This design was run with modified .lib files in place of the original ASAP7 PDK's. Gate delays, capacitances and power were changed (see the excerpt below), so these are not the results of the original ASAP7. The PDK's .lef, .gds and wire RC files are unchanged.

--- config.mk ---
export PLATFORM = asap7
export DESIGN_NAME = ins_sequencer
export DESIGN_NICKNAME = d
export VERILOG_FILES = /design/src/rtl/ins_sequencer.sv
export SDC_FILE = /design/constraint.sdc
export NUM_CORES = 1
export LEC_CHECK = 0
export ABC_AREA = 1
export BC_NLDM_LIB_FILES = /design/modified/asap7sc7p5t_AO_RVT_FF_nldm_211120.lib /design/modified/asap7sc7p5t_INVBUF_RVT_FF_nldm_220122.lib /design/modified/asap7sc7p5t_OA_RVT_FF_nldm_211120.lib /design/modified/asap7sc7p5t_SIMPLE_RVT_FF_nldm_211120.lib /design/modified/asap7sc7p5t_SEQ_RVT_FF_nldm_220123.lib
export BUFFER_PORTS_ARGS = -buffer_cell BUFx3_ASAP7_75t_R
export CAP_MARGIN = 25
export CORE_MARGIN = 1
export CORE_UTILIZATION = 38
export CORNER = BC
export CTS_CLUSTER_SIZE = 28
export DETAILED_ROUTE_END_ITERATION = 12
export PLACE_DENSITY = 0.65
export SLEW_MARGIN = 20
export SYNTH_ARGS = -nofsm -noshare
export SYNTH_HDL_FRONTEND = slang
export SYNTH_SLANG_ARGS = --single-unit
--- constraint.sdc ---
# times in ps, capacitances in fF
create_clock -name clk -period 250 [get_ports clk]
set_input_delay 0 -clock clk [delete_from_list [all_inputs] [get_ports clk]]
set_output_delay 0 -clock clk [all_outputs]
set_load 2 [all_outputs]
--- src/rtl/ins_sequencer.sv ---
// Instruction sequencer: issues a loaded program buffer one word per cycle to a
// CPU ins port, inserting a single bubble on a read-after-write register hazard.
module ins_sequencer #(
    parameter int ins_width = 18,
    parameter int depth     = 16
) (
    input  logic                         clk,
    input  logic                         rst_n,
    input  logic                         load_en,
    input  logic [$clog2(depth)-1:0]     load_addr,
    input  logic [ins_width-1:0]         load_data,
    input  logic                         start,
    input  logic [$clog2(depth):0]       length,
    input  logic                         abort,
    output logic [ins_width-1:0]         ins,
    output logic                         ins_valid,
    output logic                         busy,
    output logic                         done
);

    localparam int aw = $clog2(depth);
    localparam int pw = aw + 1;

    typedef enum logic [1:0] {
        IDLE = 2'd0,
        RUN  = 2'd1,
        DONE = 2'd2
    } state_t;

    state_t               state_q, state_d;
    logic [pw-1:0]        pc_q, pc_d;
    logic [pw-1:0]        len_q, len_d;
    logic [ins_width-1:0] ins_q, ins_d;
    logic                 ins_valid_q, ins_valid_d;
    logic                 done_q, done_d;
    logic                 wr_en;

    logic [ins_width-1:0] prog_mem [depth];

    logic [ins_width-1:0] next_word;
    logic                 shift_op;
    logic                 hazard;
    logic                 start_ok;

    assign next_word = prog_mem[pc_q[aw-1:0]];
    // Opcodes 110/111 carry a shift amount in the rs2 slot, not a register.
    assign shift_op  = (next_word[17:16] == 2'b11);
    assign hazard    = ins_valid_q &&
                       ((ins_q[14:10] == next_word[9:5]) ||
                        (!shift_op && (ins_q[14:10] == next_word[4:0])));
    assign start_ok  = start && (length != '0) && (length <= pw'(depth));

    // NOTE: program storage has no reset so it maps onto plain RAM and keeps
    // its contents across rst_n.
    always_ff @(posedge clk) begin
        if (wr_en) begin
            prog_mem[load_addr] <= load_data;
        end
    end

    // NOTE: sequential state uses non-blocking assignments so every flop
    // samples the pre-edge values regardless of statement order.
    always_ff @(posedge clk or negedge rst_n) begin
        if (!rst_n) begin
            state_q     <= IDLE;
            pc_q        <= '0;
            len_q       <= '0;
            ins_q       <= '0;
            ins_valid_q <= 1'b0;
            done_q      <= 1'b0;
        end else begin
            state_q     <= state_d;
            pc_q        <= pc_d;
            len_q       <= len_d;
            ins_q       <= ins_d;
            ins_valid_q <= ins_valid_d;
            done_q      <= done_d;
        end
    end

    always_comb begin
        // NOTE: default assignment first keeps this block latch-free.
        state_d = state_q;
        case (state_q)
            IDLE:    if (start_ok) state_d = RUN;
            RUN: begin
                if (abort)              state_d = IDLE;
                else if (pc_q == len_q) state_d = DONE;
            end
            DONE:    state_d = IDLE;
            default: state_d = IDLE;
        endcase
    end

    always_comb begin
        pc_d        = pc_q;
        len_d       = len_q;
        ins_d       = ins_q;
        ins_valid_d = ins_valid_q;
        done_d      = done_q;
        wr_en       = 1'b0;
        case (state_q)
            IDLE: begin
                wr_en = load_en;
                if (start_ok) begin
                    len_d       = length;
                    ins_d       = prog_mem[0];
                    ins_valid_d = 1'b1;
                    pc_d        = pw'(1);
                end
            end
            RUN: begin
                if (abort) begin
                    ins_valid_d = 1'b0;
                    done_d      = 1'b0;
                    pc_d        = '0;
                end else if (pc_q == len_q) begin
                    ins_valid_d = 1'b0;
                    done_d      = 1'b1;
                end else if (hazard) begin
                    ins_valid_d = 1'b0;
                end else begin
                    ins_d       = next_word;
                    ins_valid_d = 1'b1;
                    pc_d        = pc_q + 1'b1;
                end
            end
            DONE: begin
                done_d      = 1'b0;
                ins_valid_d = 1'b0;
                if (abort) pc_d = '0;
            end
            default: begin
                ins_valid_d = 1'b0;
                done_d      = 1'b0;
                pc_d        = '0;
            end
        endcase
    end

    assign ins       = ins_q;
    assign ins_valid = ins_valid_q;
    assign done      = done_q;
    assign busy      = (state_q == RUN) || (state_q == DONE);

endmodule

--- asap7_excerpts/config.mk ---
# Some lines of asap7/config.mk
# The design's config.mk overrides what is set with ?=.
export DONT_USE_CELLS          = *x1p*_ASAP7* *xp*_ASAP7*
export DONT_USE_CELLS          += SDF* ICG*
export MIN_ROUTING_LAYER       ?= M2
export MIN_CLK_ROUTING_LAYER   ?= M4
export MAX_ROUTING_LAYER       ?= M7
--- asap7_excerpts/tech.lef ---
# Some lines of asap7/lef/asap7_tech_1x_201209.lef
LAYER M1
  TYPE ROUTING ;
  DIRECTION VERTICAL ;
  PITCH 0.036 ;
  WIDTH 0.018 ;
END M1
LAYER M2
  TYPE ROUTING ;
  DIRECTION HORIZONTAL ;
  WIDTH 0.018 ;
  PITCH 0.045 0.036 ;
END M2
LAYER M3
  TYPE ROUTING ;
  DIRECTION VERTICAL ;
  PITCH 0.036 ;
  WIDTH 0.018 ;
END M3
LAYER M4
  TYPE ROUTING ;
  DIRECTION HORIZONTAL ;
  PITCH 0.048 ;
  WIDTH 0.024 ;
END M4
LAYER M5
  TYPE ROUTING ;
  DIRECTION VERTICAL ;
  PITCH 0.048 ;
  WIDTH 0.024 ;
END M5
LAYER M6
  TYPE ROUTING ;
  DIRECTION HORIZONTAL ;
  PITCH 0.064 ;
  WIDTH 0.032 ;
END M6
LAYER M7
  TYPE ROUTING ;
  DIRECTION VERTICAL ;
  PITCH 0.064 ;
  WIDTH 0.032 ;
  TYPE ROUTING ;
  DIRECTION VERTICAL ;
END M7
# Some lines of asap7/lef/asap7sc7p5t_28_R_1x_220121a.lef
SITE asap7sc7p5t
  CLASS CORE ;
  SIZE 0.054 BY 0.270 ;
END asap7sc7p5t
--- asap7_excerpts/setRC.tcl ---
# Some lines of asap7/setRC.tcl
# Resistance in kohm and capacitance in fF, per um of wire. Final timing uses extracted values instead.
set_layer_rc -layer M2 -resistance 4.62311E-02 -capacitance 1.84542E-01
set_layer_rc -layer M3 -resistance 3.63251E-02 -capacitance 1.53955E-01
set_layer_rc -layer M4 -resistance 2.03083E-02 -capacitance 1.89434E-01
set_layer_rc -layer M5 -resistance 1.93005E-02 -capacitance 1.71593E-01
set_layer_rc -layer M6 -resistance 1.18619E-02 -capacitance 1.76146E-01
set_layer_rc -layer M7 -resistance 1.25311E-02 -capacitance 1.47030E-01
set_wire_rc -signal -resistance 3.23151E-02 -capacitance 1.73323E-01
set_wire_rc -clock -resistance 5.13971E-02 -capacitance 1.44549E-01
--- asap7_excerpts/modified/cells.lib ---
/* modified .lib: these are not the original PDK's values */
/* An excerpt, not the whole library; the values are the modified ones that the flow read. Cells:
   for some kinds of gate, the type with the most total area after synthesis of the first run. It
   also covers part of the worst setup path after layout of the first run. Delay tables are given
   for some arcs of that path, cut to the rows and columns near its slews and loads. The other
   tables are samples, cut to their first index points. Units and nominal conditions, the same in
   each file, are given once. Other cells, attributes and tables are omitted. */
/* /design/modified/asap7sc7p5t_AO_RVT_FF_nldm_211120.lib (modified) */
library (asap7sc7p5t_AO_RVT_FF_nldm_211120) {
  delay_model : table_lookup;
  capacitive_load_unit (1,ff);
  leakage_power_unit : "1pW";
  time_unit : "1ps";
  voltage_unit : "1V";
  nom_voltage : 0.77;
  lu_table_template (delay_template_7x7_x1) {
    variable_1 : input_net_transition;
    variable_2 : total_output_net_capacitance;
  }
  power_lut_template (power_template_7x7_x1) {
    variable_1 : input_transition_time;
    variable_2 : total_output_net_capacitance;
  }
  cell (AO21x1_ASAP7_75t_R) {
    area : 0.08748;
    leakage_power () {
      value : 164.85;
    }
    pin (Y) {
      direction : output;
      function : "(A1 * A2) + (B)";
      internal_power () {
        related_pin : "B";
        when : "(!A1 * !A2)";
        rise_power (power_template_7x7_x1) {
          index_1 ("5, 10, 20");
          index_2 ("0.72, 1.44, 2.88");
          values ( \
            "0.0971591, 0.10173, 0.105694", \
            "0.092494, 0.0962551, 0.100358", \
            "0.0897624, 0.0931718, 0.0975047" \
          );
        }
      }
    }
    pin (A1) {
      direction : input;
      capacitance : 0.508407;
    }
    pin (A2) {
      direction : input;
      capacitance : 0.520022;
    }
    pin (B) {
      direction : input;
      capacitance : 0.52026;
    }
  }
  cell (AO21x2_ASAP7_75t_R) {
    area : 0.10206;
    pin (Y) {
      direction : output;
      function : "(A1 * A2) + (B)";
      timing () {
        related_pin : "A1";
        timing_sense : positive_unate;
        timing_type : combinational;
        cell_fall (delay_template_7x7_x1) {
          index_1 ("10, 20, 40, 80");
          index_2 ("2.88, 5.76");
          values ( \
            "17.0834, 20.3856", \
            "19.5968, 22.8857", \
            "23.8259, 27.1695", \
            "29.7058, 33.163" \
          );
        }
      }
    }
    pin (A1) {
      direction : input;
      capacitance : 0.508101;
    }
    pin (A2) {
      direction : input;
      capacitance : 0.521158;
    }
    pin (B) {
      direction : input;
      capacitance : 0.521365;
    }
  }
}
/* /design/modified/asap7sc7p5t_INVBUF_RVT_FF_nldm_220122.lib (modified) */
library (asap7sc7p5t_INVBUF_RVT_FF_nldm_211120) {
  lu_table_template (delay_template_7x7_x1) {
    variable_1 : input_net_transition;
    variable_2 : total_output_net_capacitance;
  }
  cell (BUFx12f_ASAP7_75t_R) {
    area : 0.26244;
    pin (Y) {
      direction : output;
      function : "A";
      timing () {
        related_pin : "A";
        timing_sense : positive_unate;
        timing_type : combinational;
        cell_rise (delay_template_7x7_x1) {
          index_1 ("5, 10");
          index_2 ("5.76, 11.52, 23.04");
          values ( \
            "11.0633, 12.8112, 15.8332", \
            "12.4927, 14.2367, 17.2561" \
          );
        }
      }
    }
    pin (A) {
      direction : input;
      capacitance : 1.87326;
    }
  }
  cell (BUFx2_ASAP7_75t_R) {
    area : 0.0729;
    leakage_power () {
      value : 170.478;
    }
    pin (Y) {
      direction : output;
      function : "A";
    }
    pin (A) {
      direction : input;
      capacitance : 0.41547;
    }
  }
  cell (INVx1_ASAP7_75t_R) {
    area : 0.04374;
    leakage_power () {
      value : 75.6696;
    }
    pin (Y) {
      direction : output;
      function : "!A";
      timing () {
        related_pin : "A";
        timing_sense : negative_unate;
        timing_type : combinational;
        cell_rise (delay_template_7x7_x1) {
          index_1 ("5, 10");
          index_2 ("0.72, 1.44, 2.88");
          values ( \
            "4.06697, 5.61338, 8.64149", \
            "5.22433, 6.9302, 9.94468" \
          );
        }
      }
    }
    pin (A) {
      direction : input;
      capacitance : 0.608507;
    }
  }
}
/* /design/modified/asap7sc7p5t_OA_RVT_FF_nldm_211120.lib (modified) */
library (asap7sc7p5t_OA_RVT_FF_nldm_211120) {
  lu_table_template (delay_template_7x7_x1) {
    variable_1 : input_net_transition;
    variable_2 : total_output_net_capacitance;
  }
  cell (OAI21x1_ASAP7_75t_R) {
    area : 0.11664;
    leakage_power () {
      value : 173.992;
    }
    pin (Y) {
      direction : output;
      function : "(!A1 * !A2) + (!B)";
      timing () {
        related_pin : "A2";
        timing_sense : negative_unate;
        timing_type : combinational;
        cell_rise (delay_template_7x7_x1) {
          index_1 ("5, 10, 20, 40");
          index_2 ("0.72, 1.44, 2.88");
          values ( \
            "7.62249, 9.5004, 13.1941", \
            "8.79694, 10.7015, 14.4116", \
            "10.6223, 12.7978, 16.8088", \
            "13.2696, 15.9262, 20.5735" \
          );
        }
      }
    }
    pin (A1) {
      direction : input;
      capacitance : 0.855055;
    }
    pin (A2) {
      direction : input;
      capacitance : 0.744455;
    }
    pin (B) {
      direction : input;
      capacitance : 0.951434;
    }
  }
}
/* /design/modified/asap7sc7p5t_SIMPLE_RVT_FF_nldm_211120.lib (modified) */
library (asap7sc7p5t_SIMPLE_RVT_FF_nldm_250407) {
  lu_table_template (delay_template_7x7) {
    variable_1 : input_net_transition;
    variable_2 : total_output_net_capacitance;
  }
  power_lut_template (power_template_7x7) {
    variable_1 : input_transition_time;
    variable_2 : total_output_net_capacitance;
  }
  cell (AND2x2_ASAP7_75t_R) {
    area : 0.08748;
    cell_leakage_power : 177.296;
    leakage_power () {
      value : 177.296;
    }
    pin (Y) {
      direction : output;
      function : "(A * B)";
      timing () {
        related_pin : "A";
        timing_sense : positive_unate;
        timing_type : combinational;
        cell_rise (delay_template_7x7) {
          index_1 ("5, 10, 20");
          index_2 ("1.44, 2.88");
          values ( \
            "11.288, 13.2209", \
            "12.0415, 13.9725", \
            "13.3861, 15.3274" \
          );
        }
      }
    }
    pin (A) {
      direction : input;
      capacitance : 0.559872;
    }
    pin (B) {
      direction : input;
      capacitance : 0.571241;
    }
  }
  cell (NAND2x1_ASAP7_75t_R) {
    area : 0.08748;
    cell_leakage_power : 175.255;
    leakage_power () {
      value : 175.255;
    }
    pin (Y) {
      direction : output;
      function : "(!A) + (!B)";
    }
    pin (A) {
      direction : input;
      capacitance : 0.852394;
    }
    pin (B) {
      direction : input;
      capacitance : 0.853634;
    }
  }
  cell (NAND3x1_ASAP7_75t_R) {
    area : 0.16038;
    pin (Y) {
      direction : output;
      function : "(!A) + (!B) + (!C)";
      timing () {
        related_pin : "C";
        timing_sense : negative_unate;
        timing_type : combinational;
        cell_rise (delay_template_7x7) {
          index_1 ("20, 40");
          index_2 ("0.72, 1.44");
          values ( \
            "18.9001, 21.3989", \
            "25.3644, 28.5374" \
          );
        }
      }
    }
    pin (A) {
      direction : input;
      capacitance : 1.12234;
    }
    pin (B) {
      direction : input;
      capacitance : 1.09175;
    }
    pin (C) {
      direction : input;
      capacitance : 1.05339;
    }
  }
  cell (NOR2x1_ASAP7_75t_R) {
    area : 0.08748;
    cell_leakage_power : 70.6443;
    leakage_power () {
      value : 70.6443;
    }
    pin (Y) {
      direction : output;
      function : "(!A * !B)";
      timing () {
        related_pin : "A";
        timing_sense : negative_unate;
        timing_type : combinational;
        cell_rise (delay_template_7x7) {
          index_1 ("10, 20, 40");
          index_2 ("1.44, 2.88, 5.76");
          values ( \
            "11.6807, 16.0385, 24.6377", \
            "13.9633, 18.8055, 27.485", \
            "17.0681, 22.8613, 32.7433" \
          );
        }
      }
      internal_power () {
        related_pin : "B";
        rise_power (power_template_7x7) {
          index_1 ("5, 10, 20");
          index_2 ("0.72, 1.44, 2.88");
          values ( \
            "0.524499, 0.536621, 0.546369", \
            "0.511023, 0.521075, 0.534322", \
            "0.508641, 0.513742, 0.52219" \
          );
        }
      }
    }
    pin (A) {
      direction : input;
      capacitance : 1.14391;
    }
    pin (B) {
      direction : input;
      capacitance : 1.1594;
    }
  }
  cell (OR2x2_ASAP7_75t_R) {
    area : 0.08748;
    cell_leakage_power : 159.131;
    leakage_power () {
      value : 159.131;
    }
    pin (Y) {
      direction : output;
      function : "(A) + (B)";
      timing () {
        related_pin : "B";
        timing_sense : positive_unate;
        timing_type : combinational;
        cell_rise (delay_template_7x7) {
          index_1 ("5, 10, 20");
          index_2 ("1.44, 2.88");
          values ( \
            "13.2527, 15.5558", \
            "14.7421, 17.0408", \
            "17.4629, 19.759" \
          );
        }
      }
    }
    pin (A) {
      direction : input;
      capacitance : 0.476519;
    }
    pin (B) {
      direction : input;
      capacitance : 0.474795;
    }
  }
  cell (TIEHIx1_ASAP7_75t_R) {
    area : 0.04374;
    cell_leakage_power : 1.84212;
    leakage_power () {
      value : 1.84212;
    }
    pin (H) {
      direction : output;
      function : "1";
    }
  }
  cell (XNOR2x2_ASAP7_75t_R) {
    area : 0.16038;
    cell_leakage_power : 194.5;
    leakage_power () {
      value : 194.5;
    }
    pin (Y) {
      direction : output;
      function : "(A * B) + (!A * !B)";
      timing () {
        related_pin : "A";
        timing_sense : non_unate;
        timing_type : combinational;
        cell_rise (delay_template_7x7) {
          index_1 ("5, 10");
          index_2 ("1.44, 2.88, 5.76");
          values ( \
            "20.7353, 23.0027, 27.0735", \
            "21.8907, 24.1635, 28.2302" \
          );
        }
      }
    }
    pin (A) {
      direction : input;
      capacitance : 0.844147;
    }
    pin (B) {
      direction : input;
      capacitance : 0.791185;
    }
  }
}
/* /design/modified/asap7sc7p5t_SEQ_RVT_FF_nldm_220123.lib (modified) */
library (asap7sc7p5t_SEQ_RVT_FF_nldm_220123) {
  lu_table_template (delay_template_7x7) {
    variable_1 : input_net_transition;
    variable_2 : total_output_net_capacitance;
  }
  power_lut_template (passive_power_template_7x1) {
    variable_1 : input_transition_time;
  }
  cell (DFFASRHQNx1_ASAP7_75t_R) {
    area : 0.37908;
    pin (QN) {
      direction : output;
      function : "IQN";
      timing () {
        related_pin : "CLK";
        timing_sense : non_unate;
        timing_type : rising_edge;
        cell_rise (delay_template_7x7) {
          index_1 ("5, 10");
          index_2 ("1.44, 2.88, 5.76");
          values ( \
            "31.1664, 35.6552, 43.1072", \
            "32.3408, 36.8317, 44.2822" \
          );
        }
      }
    }
    pin (CLK) {
      direction : input;
      capacitance : 0.362269;
    }
    pin (D) {
      direction : input;
      capacitance : 0.448869;
    }
    pin (RESETN) {
      direction : input;
      capacitance : 0.578094;
    }
    pin (SETN) {
      direction : input;
      capacitance : 0.838411;
    }
    ff (IQN,IQNN) {
      clear : "!SETN";
      clocked_on : "CLK";
      next_state : "!D";
      preset : "!RESETN";
    }
  }
  cell (DFFHQNx1_ASAP7_75t_R) {
    area : 0.2916;
    leakage_power () {
      value : 192.893;
    }
    pin (QN) {
      direction : output;
      function : "IQN";
    }
    pin (CLK) {
      direction : input;
      capacitance : 0.375847;
      internal_power () {
        when : "(!D * !QN)";
        fall_power (passive_power_template_7x1) {
          index_1 ("5, 10");
          values ( \
            "0.810231, 0.803691" \
          );
        }
      }
    }
    pin (D) {
      direction : input;
      capacitance : 0.447372;
    }
    ff (IQN,IQNN) {
      clocked_on : "CLK";
      next_state : "!D";
    }
  }
}
(results with the modified .lib)
# Use of the excerpt's cells after synthesis of the first run
# synth_cell_usage
lib_cell	count	total_area_um2
DFFHQNx1	288	83.981
AO21x1	370	32.368
NOR2x1	323	28.256
DFFASRHQNx1	32	12.131
BUFx2	126	9.185
OAI21x1	71	8.281
INVx1	132	5.774
NAND2x1	47	4.112
AND2x2	42	3.674
OR2x2	25	2.187
BUFx12f	3	0.787
XNOR2x2	4	0.642
NAND3x1	1	0.160
TIEHIx1	1	0.044
types not in the excerpt (20)	323	39.876
all cells	1788	231.458

# Worst setup path after layout of the first run, arc by arc
# Loads are pin plus wire capacitance. Wire resistance can move a delay away from a plain table lookup.
# layout_path_start
path_type	flip-flop to flip-flop
launch_clock_arrival_ps	58.6
# layout_arcs
lib_cell	arc	edge_in_out	wire_delay_in_ps	in_slew_ps	fanout	load_cap_fF	arc_delay_ps
DFFASRHQNx1	CLK->QN	rise->rise	0.0	9.9	3	2.84	36.6
BUFx6f	A->Y	rise->rise	0.3	21.2	7	11.03	17.2
BUFx6f	A->Y	rise->rise	3.4	18.3	2	2.90	13.9
BUFx12f	A->Y	rise->rise	0.4	6.4	5	5.48	11.2
OR2x2	B->Y	rise->rise	0.6	6.8	1	0.93	13.0
AOI21x1	A2->Y	rise->fall	0.0	6.3	1	0.78	5.1
OAI21x1	A2->Y	fall->rise	0.0	11.0	1	1.05	9.8
AOI21x1	A1->Y	rise->fall	0.1	17.6	2	2.94	11.5
NOR2x1	A->Y	fall->rise	0.5	17.4	2	1.58	13.8
AOI211x1	A1->Y	rise->fall	0.1	17.3	1	1.56	13.6
NAND3x1	C->Y	fall->rise	0.3	22.3	1	1.21	21.4
AOI21x1	A1->Y	rise->fall	0.1	23.2	5	5.14	16.3
AO21x2	A1->Y	fall->fall	0.4	24.1	3	3.33	20.9
BUFx6f	A->Y	fall->fall	0.3	11.1	7	7.20	14.5
AOI21x1	A2->Y	fall->rise	1.5	10.7	1	0.65	6.9
# layout_capture
t_arrival_ps	292.3
t_required_ps	296.1
slack_ps	3.7

(results with the modified .lib)
==> metrics.cfg, run 1 <==
[critical_path]
cp-end-kind = flip-flop
worstPathMaxFanout = 7
r2r_start = pc_q[0]$_DFFE_PN0P_
crit_path_start = pc_q[0]$_DFFE_PN0P_
critPathLaunchType = flip-flop
worstPathArrival_ps = 292
cp.required_ps = 296
setup.worst_path.class = flip-flop to flip-flop

[finish]
nNetsFinal = 2011
multi_input_area_um2 = 118
finish.instance_area_um2 = 262
fin_util_pct = 43.3
nFillCells = 2844
diodes = 0
syn_to_final_growth_pct = 13.3
drive_gt1_share_pct = 23.1
regArea_um2 = 96.1

[synthesis]
synth_seq_cells = 320
synth_ff_type = DFFHQNx1
synth_most_common_cell = AO21x1
synth_top_area_cell = DFFHQNx1
yosys-top-cells-count = AO21x1 (370), NOR2x1 (323), DFFHQNx1 (288), AOI21x1 (143), INVx1 (132)
synthCells = 1788
async_flop_share_pct = 10.0
syn_area_um2 = 231
synth.area.top_cells = DFFHQNx1 (36%), AO21x1 (14%), NOR2x1 (12%), AOI21x1 (7.2%), DFFASRHQNx1 (5.2%)
synth.yosys.seq_area_share_pct = 41.5
synth.distinct_cells = 34
yosysWarnings = 1
synth.avg_cell_area_um2 = 0.129
synth.top_cell.area_share_pct = 36.3

[timing]
max_freq_mhz = 4060
setup_tns_ps = 0
finalClockSkew_ps = 5.22
slew_violations = 0
layout_setup_ws_ps = 3.74
finalHoldViolCount = 0
rsz0062_at_grt = yes
post-route-min-period_ps = 246
tightest_slew_ps = 109
setup_viol = 0
period_share_pct = 98.5
max_slew_margin_pct = 66.0

[power]
finalPower_mw = 11.1
power_density_mw_per_mm2 = 42500
peakVddDrop_uv = 10900
leakagePower_nw = 253

[worst_hold_path]
hold_path_class = primary input to flip-flop
min_from = load_data[5]

[routing]
wl_mm = 5.42
first_iter_violations = 323
drc_errors = 0
vias = 16200
routedWlPerCell_um = 2.49
avgViaCountPerCell = 7.44
ant_nets = 0
dr.pass1.iters = 4

[die]
placementRows = 91
ios = 53
fp.dieH_um = 26.7
die_area_um2 = 712
die_w_um = 26.7
core_um2 = 605
initial_core_util_pct = 38.3

[global_routing]
grt_start_max_net_pins = 44
grt_pass1_vias = 14400
grt_pass1_wl_mm = 8.16
grt_use_total_pct = 9.06
grt_overflow = 0

[place]
dpl_worst_slack_ps = 4.57
gp_congestion = 0.572
io_buffers = 52
place_hpwl_mm = 3.52
dpl_cell_area_um2 = 240

[clocking]
cts_max_path_buffers = 3
root_buffer = BUFx8
cts_buffers = 20
cts_tree = built
clk_latency_ps = 60
cts_max_level = 1
clk_pin_slew_ps = 10
clock_sinks = 320

[run]
drv_cap = 0

[outcome]
outcome = finished, final reports clean

-- stage by stage --
stage | hold WS (ps) | instances
after floorplan | -13.0 | 1819
final | 3.47 | 2175
after detailed placement | 9.43 | 1980
after global routing | 1.10 | 2175
after global placement | 8.50 | 1980
after CTS | 0.0692 | 2149
-- worst max-delay path, stage by stage (launching register included) --
cell	delay, ps
DFFASRHQNx1	37
BUFx6f	17
BUFx6f	14
BUFx12f	11
OR2x2	13
AOI21x1	5
OAI21x1	10
AOI21x1	11
NOR2x1	14
AOI211x1	14
NAND3x1	21
AOI21x1	16
AO21x2	21
BUFx6f	14
AOI21x1	7
-- cells by family (layout without fill, tap and decap cells) --
group,Yosys count,count (layout),synth area share (%)
AOI/OAI and AO/OA,703,703,32.2
and+or+nand+nor,472,472,17.9
DFF,320,320,41.5
buffers and inverters,287,461,7.99
xor gates and xnor gates,5,5,0.353
other,1,32,0.0189
-- registers in the layout (all words and copies together) (netlist names) --
signal / cells
prog_mem: 288
ins: 18
len_q: 5
pc_q: 5
state_q: 2
done: 1
ins_valid: 1
-- final timing paths --
| check | endpoint | slack (ps) | cells after the start |
|---|---|---|---|
| setup / recovery | ins[8]$_DFFE_PN0P_ | 4 | 14 |
| hold / removal | prog_mem[4][5]$_DFFE_PP_ | 3 | 5 |
| setup reg to reg | ins[8]$_DFFE_PN0P_ | 4 | 14 |
| hold reg to reg | ins[5]$_DFFE_PN0P_ | 29 | 1 |
| max in group asynchronous | ins[5]$_DFFE_PN0P_ | 221 | 6 |
| min in group asynchronous | ins[4]$_DFFE_PN0P_ | 8 | 6 |
-- layer usage --
layer  vias up  track usage (%)  wire length [um]
M4          78             1.21               468
M1        6274                -                 -
M7           -                0                 0
M5           0             1.61               112
M2        8997             22.3              2170
M3         840             18.8              2660
M6           0                0                 0
-- layout make-up --
class	instances	share of cell area, %
Timing Repair Buffer	291	10.4
Inverter	134	2.27
Tap cell	182	2.02
Tie cell	32	0.534
Sequential cell	320	36.7
Multi-Input combinational cell	1180	44.8
Clock inverter	5	0.145
Clock buffer	31	3.15
-- cells in the final DEF, fill, tap and decap left out, types with 3 or more instances in the layout --
cell type    instances
BUFx12f              6
AND3x1              32
BUFx8                3
AO21x1             368
OAI21x1             71
BUFx3              106
BUFx6f              43
AOI221x1             8
OR2x2               25
AOI211x1            40
NAND2x1             38
AND2x2              41
BUFx4f               6
AOI21x1            143
AO221x1             12
OA211x2              5
XNOR2x2              4
BUFx16f             18
NAND2x2             10
NOR2x1             321
TIEHIx1             32
INVx1              132
BUFx24               3
INVx3                4
AOI22x1              8
DFFASRHQNx1         32
DFFHQNx1           288
BUFx2              136
OA21x2              40
-- power breakdown --
group | switching (mW) | total [mW] | internal, mW
Combinational | 2.46 | 4.84 | 2.38
Sequential | 0.800 | 5.02 | 4.22
Clock | 0.565 | 1.27 | 0.704
-- timing repair --
action,CTS,global route
hold endpoints to repair,334,0
resized for setup,0,42
hold buffers,133,0
setup buffers,0,23
setup endpoints to repair,0,24
(Power assumes the default switching activity.)
==> inputs of run 2 (changes only) <==
--- a/config.mk
+++ b/config.mk
@@ -10,11 +10,12 @@
 export BUFFER_PORTS_ARGS = -buffer_cell BUFx3_ASAP7_75t_R
 export CAP_MARGIN = 25
 export CORE_MARGIN = 1
-export CORE_UTILIZATION = 38
+export CORE_UTILIZATION = 55
 export CORNER = BC
+export CTS_BUF_LIST = BUFx16f_ASAP7_75t_R
 export CTS_CLUSTER_SIZE = 28
 export DETAILED_ROUTE_END_ITERATION = 12
-export PLACE_DENSITY = 0.65
+export PLACE_DENSITY = 0.84
 export SLEW_MARGIN = 20
 export SYNTH_ARGS = -nofsm -noshare
 export SYNTH_HDL_FRONTEND = slang
(results with the modified .lib)
==> run 2 against run 1 <==
Against the previous run:
- the run now ends with negative setup slack unresolved
- critical endpoint unchanged
- via count fell by 0.11%
- worst hold slack got worse by 0.097 ps
- clock power down 15%
- global-route usage up 2.7 points
- sequential cell count stayed put
- clock skew decreased by 0.52 ps
- design area down 2.3%
- highest routed layer is now M7
- largest cell class unchanged
- die area shrank 29%
- combinational power is essentially flat
- first-iteration DRC count is 23% higher
==> metrics.cfg, run 2 (same netlist as run 1, synthesis figures left out) <==
[finish]
regArea_um2 = 96.1
largest_reg_flops = 288
final_cell_mix = AO21x1 (369), NOR2x1 (318), DFFHQNx1 (288), AOI21x1 (143), INVx1 (139)
top_register = prog_mem
drive_gt1_share_pct = 21.1
final_cells = 2098
nFillCells = 1893
final_common_cell = AO21x1
multi_input_area_um2 = 118
syn_to_final_growth_pct = 10.7
nNetsFinal = 1970
diodes = 0

[timing]
finalHoldViolCount = 0
max_freq_mhz = 3910
finalClockSkew_ps = 4.70
hold_ws_ps = 3.37
layout_setup_ws_ps = -5.57
setup_tns_ps = -76.1
setup_viol = 23
period_share_pct = 102
max_slew_margin_pct = 65.7
slew_violations = 0
tightest_slew_ps = 110
post-route-min-period_ps = 256

[die]
fp.dieH_um = 22.5
placementRows = 75
initial_core_util_pct = 55.8
ios = 53
die_w_um = 22.5
die_area_um2 = 507
core_um2 = 414

[power]
seqPwrFrac_pct = 46.1
p_switching_mw = 3.80
pwr-share-comb_pct = 44.0
p_clk_share_pct = 9.9
leakagePower_nw = 245
intPower_mw = 7.11
peakVddDrop_uv = 13500
finalPower_mw = 10.9
swShare_pct = 34.9
power_density_mw_per_mm2 = 42600

[worst_hold_path]
hold_path_class = primary input to flip-flop

[outcome]
outcome = finished, violations left
violations = negative setup slack

[clocking]
clk_pin_slew_ps = 11
cts_max_level = 1
cts_max_path_buffers = 3
cts_tree = built
cts_buffers = 19
clk_latency_ps = 50
clock_sinks = 320
root_buffer = BUFx16f

[critical_path]
crit_path_frequent_cell = AOI21x1
ff2ff_path_depth = 15
setup.worst_path.class = flip-flop to flip-flop
cp-end-kind = flip-flop
cp.required_ps = 287
cp_cell_sequence = BUFx6f -> BUFx12f -> AND2x2 -> OAI21x1 -> AOI21x1 -> OAI21x1 -> AND2x2 -> AOI21x1 -> OAI21x1 -> AOI211x1 -> INVx1 -> AOI21x1 -> AO21x2 -> BUFx3 -> AOI21x1
worstPathArrival_ps = 292
r2r_slack_ps = -6
critPathLaunchType = flip-flop
crit_end = ins[8]$_DFFE_PN0P_
crit_path_start = pc_q[0]$_DFFE_PN0P_
worstPathMaxFanout = 47
cpPeakStageDelay_ps = 31
crit_slowest_cell = DFFASRHQNx1
r2r-end = ins[8]$_DFFE_PN0P_
r2r_start = pc_q[0]$_DFFE_PN0P_

[place]
gp_congestion = 0.584
place_hpwl_mm = 3.32
io_buffers = 52
place_inst = 1944
dpl_worst_slack_ps = -2.04

[global_routing]
grt_pass1_vias = 14600
grt_pass1_wl_mm = 7.70
grt_start_max_net_pins = 48
grt_overflow = 0
grt_use_total_pct = 11.7

[routing]
wl_mm = 5.04
drc_errors = 0
dr.pass1.iters = 4
routedWlPerCell_um = 2.40
avgViaCountPerCell = 7.71
first_iter_violations = 398
vias = 16200
ant_nets = 0

[run]
drv_cap = 0

[run 2: cell count changes in the layout (fill, tap and decap cells not counted), moves of 3 or more]
cell,change
BUFx24,-3
BUFx6f,-5
NOR2x1,-3
INVx1,+7
BUFx2,-31
BUFx3,-7
NOR2x2,+3
BUFx4f,-4
[run 2: worst min path at each step]
stage | slack, ps | depth (start not counted) | endpoint | start
after global routing | 2 | 6 | ins_valid$_DFFE_PN0P_ | start
final | 3 | 6 | ins_valid$_DFFE_PN0P_ | start
after CTS | 0.1 | 6 | ins_valid$_DFFE_PN0P_ | start
after global placement | 10 | 1 | ins[4]$_DFFE_PN0P_ | rst_n
after detailed placement | 9 | 1 | ins[4]$_DFFE_PN0P_ | rst_n
after floorplan | -13 | 0 | done$_DFFE_PN0P_ | rst_n
[run 2: per-layer routing]
metal | track usage, % | wire length [um] | vias up | part of all wire [%]
M7 | 0 | 1 | - | 0.020
M5 | 2.04 | 99 | 2 | 2.0
M3 | 25.3 | 2550 | 1144 | 51
M1 | - | - | 6188 | -
M6 | 0 | 0 | 2 | 0
M4 | 1.81 | 627 | 75 | 12
M2 | 27.6 | 1760 | 8760 | 35
[run 2: cell type report]
type                            count  area share (%)
Clock buffer                       19            2.38
Clock inverter                     12           0.273
Inverter                          134            2.32
Multi-Input combinational cell   1180            45.9
Sequential cell                   320            37.5
Tap cell                          150            1.71
Tie cell                           32           0.546
Timing Repair Buffer              251            9.31
[run 2: critical path: cells and delay by family, from the launching register on]
family / cells / cell delay (ps)
compound gates: 9 / 88
buf+inv: 4 / 56
flops: 1 / 31
simple gates: 2 / 38
[run 2: repair_timing]
action | 4_1_cts | 5_1_grt
pin swaps | 0 | 11
gates cloned | 0 | 2
hold endpoints to repair | 334 | 0
endpoints found under the setup margin | 8 | 24
resized for setup | 2 | 36
hold buffers | 105 | 0
setup buffers | 0 | 16
[run 2: per-stage QoR]
stage / area (um2) / utilization (%)
finish: 256 / 61.8
global route: 256 / 61.8
CTS: 252 / 60.9
detailed placement: 238 / 57.4
global placement: 238 / 57.4
floorplan: 233 / -
[run 2: power by group through the flow]
| stage | clock network (mW) | registers (mW) | logic [mW] |
|---|---|---|---|
| after global routing | 1.13 | 5.08 | 5.03 |
| after global placement | 0 | 5.07 | 4.43 |
| after CTS | 1.08 | 5.02 | 4.60 |
| after floorplan | 0 | 4.98 | 3.95 |
| after detailed placement | 0 | 5.08 | 4.49 |
| final | 1.08 | 5.03 | 4.81 |
